## src/rtl/breakout_pkg.sv

```systemverilog
// rtl/breakout_pkg.sv - shared types and constants for the breakout button path
package breakout_pkg;

    // Bounce generator sequencing states
    typedef enum logic [1:0] {
        IDLE   = 2'd0,
        BOUNCE = 2'd1,
        HOLD   = 2'd2,
        DONE   = 2'd3
    } bounce_state_t;

    // Galois feedback taps for the 16-bit LFSR
    localparam logic [15:0] LFSR_MASK = 16'hB400;

    // Power-on LFSR contents when the instantiator does not choose one
    localparam logic [15:0] LFSR_DEFAULT_SEED = 16'hACE1;

    // Settle window shared by the debouncer and the chatter emulator
    localparam int DEBOUNCE_CYCLES = 10000;

endpackage

```

## src/rtl/breakout_lfsr16.sv

```systemverilog
// rtl/breakout_lfsr16.sv - free-running 16-bit Galois LFSR with parameterised seed
module breakout_lfsr16
    import breakout_pkg::*;
#(
    parameter logic [15:0] SEED = LFSR_DEFAULT_SEED
) (
    input  logic        clk,
    input  logic        reset,
    output logic [15:0] state
);

    // An all-zero state would lock the LFSR, so a zero seed is nudged to 1
    localparam logic [15:0] SEED_EFF = (SEED == 16'h0000) ? 16'h0001 : SEED;

    // Shift right every clock, folding the taps in when a one falls out
    always_ff @(posedge clk) begin
        if (reset) begin
            state <= SEED_EFF;
        end else begin
            state <= {1'b0, state[15:1]} ^ (state[0] ? LFSR_MASK : 16'h0000);
        end
    end

endmodule

```

## src/rtl/breakout_bounce_gen.sv

```systemverilog
// rtl/breakout_bounce_gen.sv - button chatter emulator; BOUNCE_GEN_DETERMINISTIC_EN fixes bounce count and gap
module breakout_bounce_gen
    import breakout_pkg::*;
#(
    parameter int          BOUNCE_MAX  = 5,
    parameter int          GAP_MIN     = 250,
    parameter int          GAP_BITS    = 8,
    parameter int          HOLD_CYCLES = DEBOUNCE_CYCLES,
    parameter logic [15:0] LFSR_SEED   = LFSR_DEFAULT_SEED
) (
    input  logic clk,
    input  logic reset,
    input  logic req_valid,
    input  logic req_level,
    output logic req_ready,
    output logic btn_out,
    output logic busy,
    output logic done
);

    // Gap counter holds gap-1, at most GAP_MIN + 2^GAP_BITS - 2
    localparam int GW = $clog2(GAP_MIN + (1 << GAP_BITS));
    localparam int HW = $clog2(HOLD_CYCLES + 1);
    localparam logic [2:0]    BMAX      = 3'(BOUNCE_MAX);
    localparam logic [HW-1:0] HOLD_LOAD = HW'(HOLD_CYCLES - 1);

    bounce_state_t state;
    logic [15:0]   lfsr_q;
    logic [GW-1:0] gap_cnt;
    logic [HW-1:0] hold_cnt;
    logic [3:0]    toggles_left;
    logic [2:0]    k_load;
    logic [GW-1:0] gap_load;
    logic          unused_lfsr_bits;

    breakout_lfsr16 #(
        .SEED (LFSR_SEED)
    ) u_lfsr (
        .clk   (clk),
        .reset (reset),
        .state (lfsr_q)
    );

    // Not every LFSR bit steers timing; reduce the rest into a sink
    assign unused_lfsr_bits = ^lfsr_q;

    // Bounce pair count and next gap (minus one), both drawn from the current LFSR state
    always_comb begin
        k_load   = BMAX;
        gap_load = GW'(GAP_MIN - 1);
`ifdef BOUNCE_GEN_DETERMINISTIC_EN
        k_load   = BMAX;
        gap_load = GW'(GAP_MIN - 1);
`else
        k_load   = (lfsr_q[2:0] > BMAX) ? BMAX : lfsr_q[2:0];
        gap_load = GW'(GAP_MIN - 1) + GW'(lfsr_q[GAP_BITS-1:0]);
`endif
    end

    // Request sequencer: first toggle on acceptance, 2k further toggles, hold, one-cycle done
    always_ff @(posedge clk) begin
        if (reset) begin
            state        <= IDLE;
            btn_out      <= 1'b0;
            busy         <= 1'b0;
            done         <= 1'b0;
            req_ready    <= 1'b1;
            gap_cnt      <= '0;
            hold_cnt     <= '0;
            toggles_left <= '0;
        end else begin
            case (state)
                IDLE: begin
                    if (req_valid && req_ready) begin
                        busy      <= 1'b1;
                        req_ready <= 1'b0;
                        if (req_level != btn_out) begin
                            btn_out <= req_level;
                            if (k_load != 3'd0) begin
                                state        <= BOUNCE;
                                toggles_left <= {k_load, 1'b0};
                                gap_cnt      <= gap_load;
                            end else begin
                                state    <= HOLD;
                                hold_cnt <= HOLD_LOAD;
                            end
                        end else begin
                            state    <= HOLD;
                            hold_cnt <= HOLD_LOAD;
                        end
                    end
                end
                BOUNCE: begin
                    if (gap_cnt == '0) begin
                        btn_out      <= ~btn_out;
                        toggles_left <= toggles_left - 4'd1;
                        if (toggles_left == 4'd1) begin
                            state    <= HOLD;
                            hold_cnt <= HOLD_LOAD;
                        end else begin
                            gap_cnt <= gap_load;
                        end
                    end else begin
                        gap_cnt <= gap_cnt - 1'b1;
                    end
                end
                HOLD: begin
                    if (hold_cnt == '0) begin
                        state <= DONE;
                        done  <= 1'b1;
                    end else begin
                        hold_cnt <= hold_cnt - 1'b1;
                    end
                end
                DONE: begin
                    state     <= IDLE;
                    done      <= 1'b0;
                    busy      <= 1'b0;
                    req_ready <= 1'b1;
                end
                default: begin
                    state <= IDLE;
                end
            endcase
        end
    end

endmodule
```

## config.mk

```make
export PLATFORM = asap7
export DESIGN_NAME = breakout_bounce_gen
export DESIGN_NICKNAME = d
export VERILOG_FILES = /design/src/rtl/breakout_pkg.sv /design/src/rtl/breakout_lfsr16.sv /design/src/rtl/breakout_bounce_gen.sv
export SDC_FILE = /design/constraint.sdc
export NUM_CORES = 1
export LEC_CHECK = 0
export BUFFER_PORTS_ARGS = -buffer_cell BUFx4_ASAP7_75t_R
export CAP_MARGIN = 10
export CORE_MARGIN = 1
export CORE_UTILIZATION = 38
export CORNER = WC
export CTS_BUF_LIST = BUFx2_ASAP7_75t_R
export DETAILED_ROUTE_END_ITERATION = 10
export PLACE_DENSITY = 0.6
export SLEW_MARGIN = 15
export SYNTH_ARGS = -nofsm -noshare
export SYNTH_HDL_FRONTEND = slang
export SYNTH_SLANG_ARGS = --single-unit
```

## constraint.sdc

```tcl
# times in ps, capacitances in fF
create_clock -name clk -period 575 [get_ports clk]
set_clock_uncertainty 20 [all_clocks]
set_input_delay 28.75 -clock clk [delete_from_list [all_inputs] [get_ports clk]]
set_output_delay 28.75 -clock clk [all_outputs]
set_load 3 [all_outputs]
```

==> results of run 1 <==
power by group through the flow:
stage	clock network (uW)	logic (uW)	registers [uW]
3_3_place_gp	0	229	145
6_report	36.7	230	142
3_5_place_dp	0	229	145
4_1_cts	37.2	230	142
5_1_grt	39.8	242	144
2_1_floorplan	0	225	140
through the flow:
step                hold slack [ps]  power, uW
floorplan                      47.4        365
global placement               47.7        374
detailed placement             47.8        374
CTS                            2.02        410
global route                   5.91        427
finish                         8.90        409
cell families (layout without fill, tap and decap cells):
kind of cell,Yosys count,after routing
XOR/XNOR,13,13
AND/OR/NAND/NOR,113,113
AO/OA/AOI/OAI,80,80
buffers and inverters,51,51
flip-flops,49,49
flip-flops by register name (all words and copies together) (netlist names), 2 cells and up:
| name | count |
|---|---|
| u_lfsr.state | 16 |
| hold_cnt | 14 |
| gap_cnt | 9 |
| toggles_left | 4 |
| state | 2 |
routing by layer:
metal,GRT usage [%],share of wire [%],wire length [um],vias up
M7,0,0,0,-
M6,0,0,0,0
M5,1.05,1.0,7,0
M4,1.42,7.1,49,8
M3,10.9,48,330,119
M2,14.3,44,301,1468
M1,-,-,-,1073
how the worst max path moves through the flow:
stage / startpoint / depth (start not counted) / slack (ps) / to
after floorplan: gap_cnt[0] / 7 / 118 / hold_cnt[4]
after global placement: gap_cnt[0] / 5 / 80 / hold_cnt[4]
after detailed placement: gap_cnt[0] / 5 / 76 / hold_cnt[4]
after CTS: gap_cnt[0] / 5 / 71 / hold_cnt[4]
after global routing: gap_cnt[0] / 5 / 59 / hold_cnt[4]
final: gap_cnt[0] / 5 / 67 / hold_cnt[4]
critical path, cell delays in order (launching register included):
cell and delay (ps):
DFFHQNx1 120, AND4x1 101, NAND3x2 42, OA211x2 86, OR3x2 81, AO221x2 59
final cells by class:
type / instances / area share, %
inverters: 24 / 2.49
well taps: 74 / 5.11
clock buffers: 6 / 1.04
multi-input cells: 206 / 53.3
repair buffers: 19 / 3.77
flip-flops and latches: 49 / 33.9
clock inverters: 2 / 0.415
what timing repair did:
| item | in CTS | in global routing |
|---|---|---|
| setup endpoints to repair | 0 | 0 |
| hold buffers | 4 | 1 |
| endpoints found under the hold margin | 17 | 1 |
placed cells by master, fill, tap and decap left out, drive strengths merged, types with 3 or more instances in the layout:
master   n
AND5     4
NOR2    25
OA21     7
AO32    10
AO22     3
AOI211   4
DFFHQN  49
AND2    12
BUF     25
OA211    9
OR4      7
AOI221   3
AO21    16
XNOR2    8
AND3    25
AND4     6
OAI21    6
OR3     14
INV     26
AOI21   17
XOR2     5
NAND2   16
==> impl_metrics.tcl, run 1 <==
set metrics [dict create \
    r2r_setup_slack_ps 67 \
    dpl-instance-area_um2 41.2 \
    synth_xor_area_share_pct 5.21 \
    via_count 2668 \
    fin_nets 309 \
    p_per_area_nw_per_um2 9680 \
    setup-tns-final_ps 0 \
    timing.rr.start "gap_cnt[0]" \
    p_comb_share_pct 56.2 \
    numCtsBuffers 5 \
    status "complete, no violations" \
    synthTopCellsByCount "DFFHQNx1, AND3x1, NOR2x1" \
    core_um2 102 \
    hold_depth 5 \
    synth-simple-area-share_pct 27.0 \
    avgRoutedWirePerCell_um 1.81 \
    synth_top_area_share_pct 35.7 \
    place_ws_ps 75.8 \
    layout_setup_ws_ps 66.8 \
    finalCritPeriodShare_pct 88.4 \
    fin_crit_ps 508 \
    die_height_um 12.3 \
    min_path_type "input port to register" \
    final_max_slew_viol_count 0 \
    p_int_uw 236 \
    die_w_um 12.3 \
    clk_pin_slew_worst_paths_ps 72 \
    cp-end-kind "register" \
    syn_inst 306 \
    switchingPower_uw 172 \
    critPathKind "register to register" \
    clk_path_buf_depth 2 \
    ys_ff_latch 49 \
    r2r_cells 5 \
    drt_iter0_markers 76 \
    synthesis.nets 310 \
    synth-main-ff-cell "DFFHQNx1" \
    clk_latency_ps 88 \
    first_pass_iters 3 \
    critical_path_required_ps 648 \
    yosys.area_share.adder_pct 0 \
    cts_tree "built" \
    synth_most_common_cell "DFFHQNx1" \
    h-tree-depth 2 \
    swShare_pct 42.0 \
    dieArea_um2 150 \
    multi_input_area_um2 22.5 \
    relSlewSlack_pct 52.3 \
    synth_comb_area_leader "simple AND/OR/NAND/NOR gates" \
    ir_worst_vdd_v 0.00366 \
    post-cts-setup-buffers 0 \
    arrival_ps 581 \
    syn_area_um2 40.0 \
    drive_above_1_share_pct 27.1 \
    maxCapViolCount 0 \
    leakagePower_uw 0.456 \
    area_growth_pct 5.43 \
    io_pins 8 \
    grt-ovfl-total 0 \
    clockRootBuffer "BUFx2" \
    grt_pass1_vias 2372 \
    clock_power_share_pct 9.0 \
    fmax_ghz 1.97 \
    cp-start-kind "register" \
    hp-start "req_valid" \
    setup_viol 0 \
    row_count 37 \
    gp_congestion 0.506 \
    fin_cells 380 \
    routed_via_density 7.02 \
    avgSynthCellArea_um2 0.131 \
    stdcell_area_um2 42.2 \
    hold_viol 0 \
    regArea_um2 14.3 \
    cts.sinks 49 \
    r2r_end "hold_cnt[4]" \
    drc 0 \
    cts-resized-gates 0 \
    crit_fanout 12 \
    dp_cells 367 \
    async_flop_share_pct 0 \
    sequentialPowerShare_pct 34.8 \
    totalWireLength_um 689 \
    grt_max_degree 18 \
    grt_pass1_wl_mm 1.12 \
    place.port_buffers 7 \
    yosysTopAreaCell "DFFHQNx1" \
    ys_types 37 \
    grt_setup_unrepaired "no" \
    n_antenna_cell 0 \
    ys_seq_area_share_pct 35.7 \
    yosys-top-cells-area "DFFHQNx1, AND3x1, NOR2x1" \
    start_util_pct 39.3 \
    holdPathEnd "req_ready" \
    worst-slew-pin-transition_ps 153 \
    detail-route-antenna-nets 0 \
    post-dp-hpwl_um 469 \
    utilization_pct 41.4 \
    track_usage_pct 5.68 \
    synth_compound_area_share_pct 24.0 \
    fillers 504 \
    ys.warnings.count 1 \
]
No activity file was read; power rests on OpenSTA's default activity.
==> inputs of run 2 (changes only) <==
--- a/config.mk
+++ b/config.mk
@@ -5,6 +5,7 @@
 export SDC_FILE = /design/constraint.sdc
 export NUM_CORES = 1
 export LEC_CHECK = 0
+export ABC_AREA = 1
 export BUFFER_PORTS_ARGS = -buffer_cell BUFx4_ASAP7_75t_R
 export CAP_MARGIN = 10
 export CORE_MARGIN = 1
==> run 2 against run 1 <==
Net effect: total power rose by 5.7%; die area up 4.2%; combinational power up 12%; final cell count rose by 14%; setup slack better by 18 ps; critical path depth up 3; wire length shrank 7.4%; non-clock buffer count is 5 lower; first-iteration DRC count down 33%; area after synthesis up 5.1%; critical endpoint unchanged; highest routed layer unchanged.
==> impl_metrics.tcl, run 2 <==
set metrics [dict create \
    status "complete, no violations" \
    yosysTopAreaCell "DFFHQNx1" \
    ys_seq_area_share_pct 34.0 \
    post-dp-hpwl_um 486 \
    avgRoutedWirePerCell_um 1.47 \
    drt_iter0_markers 51 \
    async_flop_share_pct 0 \
    p_comb_share_pct 59.7 \
    min_path_type "input port to register" \
    fin_nets 362 \
    yosys-top-cells-area "DFFHQNx1, AOI21x1, NAND2x1" \
    drc 0 \
    ys.warnings.count 1 \
    stdcell_area_um2 45.3 \
    top_regs "u_lfsr.state (16), hold_cnt (14), gap_cnt (9)" \
    ir_worst_vdd_v 0.00452 \
    crit_fanout 12 \
    totalWireLength_um 638 \
    ys_ff_latch 49 \
    cp-end-kind "register" \
    sequentialPowerShare_pct 32.7 \
    row_count 38 \
    maxCapViolCount 0 \
    final_common_cell "DFFHQNx1" \
    grt_busiest_layer "M2" \
    grt_setup_unrepaired "no" \
    setup-tns-final_ps 0 \
    worst-slew-pin-transition_ps 206 \
    n_antenna_cell 0 \
    swShare_pct 47.0 \
    syn_area_um2 42.0 \
    use_m3_pct 11.4 \
    setup_viol 0 \
    relSlewSlack_pct 35.6 \
    arrival_ps 540 \
    drive_above_1_share_pct 19.3 \
    clk_path_buf_depth 2 \
    r2r_setup_slack_ps 85 \
    clk_latency_ps 85 \
    dieArea_um2 157 \
    power.total_uw 432 \
    io_pins 8 \
    clock_power_share_pct 7.7 \
    grt_pass1_wl_mm 1.11 \
    p_int_uw 229 \
    cts-resized-gates 0 \
    hold_viol 0 \
    leakagePower_uw 0.472 \
    track_usage_pct 5.48 \
    switchingPower_uw 203 \
    top_register "u_lfsr.state" \
    fin_crit_ps 490 \
    area_growth_pct 7.70 \
    cts.sinks 49 \
    m4_usage_pct 1.38 \
    finalCritPeriodShare_pct 85.2 \
    die_height_um 12.5 \
    start_util_pct 39.1 \
    synthTopCellsByCount "DFFHQNx1, INVx1, NAND2x1" \
    p_per_area_nw_per_um2 9540 \
    gp_congestion 0.498 \
    synth_top_area_share_pct 34.0 \
    post-cts-setup-buffers 0 \
    fmax_ghz 2.04 \
    cts_tree "built" \
    synthesis.nets 351 \
    cp-startpoint "hold_cnt[0]" \
    h-tree-depth 2 \
    grt_max_degree 29 \
    first_pass_iters 2 \
    critPathKind "register to register" \
    grt.m2_usage_pct 12.4 \
    avgSynthCellArea_um2 0.121 \
    place.port_buffers 7 \
    routed_via_density 5.99 \
    detail-route-antenna-nets 0 \
    utilization_pct 42.1 \
    via_count 2600 \
    holdBufCountCts 2 \
    syn_inst 347 \
    cp-start-kind "register" \
    hp-start "reset" \
    grt-ovfl-total 0 \
    final_max_slew_viol_count 0 \
    synth-main-ff-cell "DFFHQNx1" \
    layout_common_cells "DFFHQNx1, INVx1, NAND2x1, AOI21x1, NOR2x1" \
    critical_path_required_ps 625 \
    numCtsBuffers 5 \
    clk_pin_slew_worst_paths_ps 69 \
    clockRootBuffer "BUFx2" \
    die_w_um 12.5 \
    dpl-instance-area_um2 44.6 \
    core_um2 107 \
    largest_register_ffs 16 \
    grt_pass1_vias 2561 \
    ys_types 24 \
    timing.rr.start "hold_cnt[0]" \
]
==> run 2: area by class of cell <==
cell class	count	area (um^2)
fillers	545	62.2
multi-input cells	234	24.5
flip-flops and latches	49	14.3
inverters	54	2.51
well taps	76	2.22
repair buffers	14	1.30
clock buffers	6	0.437
clock inverters	1	0.0583
==> run 2: power by group through the flow <==
| stage | clock network, uW | registers, uW | logic, uW |
|---|---|---|---|
| CTS | 33.8 | 141 | 260 |
| global route | 36.1 | 143 | 273 |
| floorplan | 0 | 141 | 236 |
| detailed placement | 0 | 145 | 259 |
| finish | 33.1 | 141 | 258 |
| global placement | 0 | 145 | 257 |
==> run 2: critical path, stage by stage, from the launching register on <==
cell and delay [ps]:
DFFHQNx1 122, NAND2x2 46, NOR2x2 36, NAND2x2 40, NOR2x1 29, OAI21x1 30, NAND3x1 73, AND2x2 60
NOR2x1 17
==> run 2: stage by stage <==
step                      hold WS (ps)  instances  worst slack (ps)
final                             2.37        434              85.0
after global routing              1.52        434              59.3
after CTS                         2.20        434              84.4
after detailed placement          49.1        425              90.4
after global placement            50.0        425              98.2
after floorplan                   47.4        347               145
==> run 2: worst paths after layout <==
check                                       end  cells after the start
worst min register to register  u_lfsr.state[7]                      1
worst max register to register      hold_cnt[4]                      8
worst min-delay path                 gap_cnt[3]                      3
worst max-delay path                hold_cnt[4]                      8
==> run 2: kinds of logic after synthesis <==
kind of cell              Yosys count  synth area share (%)
xor gates and xnor gates            9                  3.43
and+or+nand+nor                   121                  28.0
AOI/OAI and AO/OA                 104                  26.8
DFF                                49                  34.0
buffers and inverters              64                  7.80
==> run 2: per-layer routing <==
metal / vias to the layer above / routed length (um)
M1: 1122 / -
M2: 1414 / 277
M3: 50 / 329
M4: 14 / 19
M5: 0 / 11
M6: 0 / 0
M7: - / 0
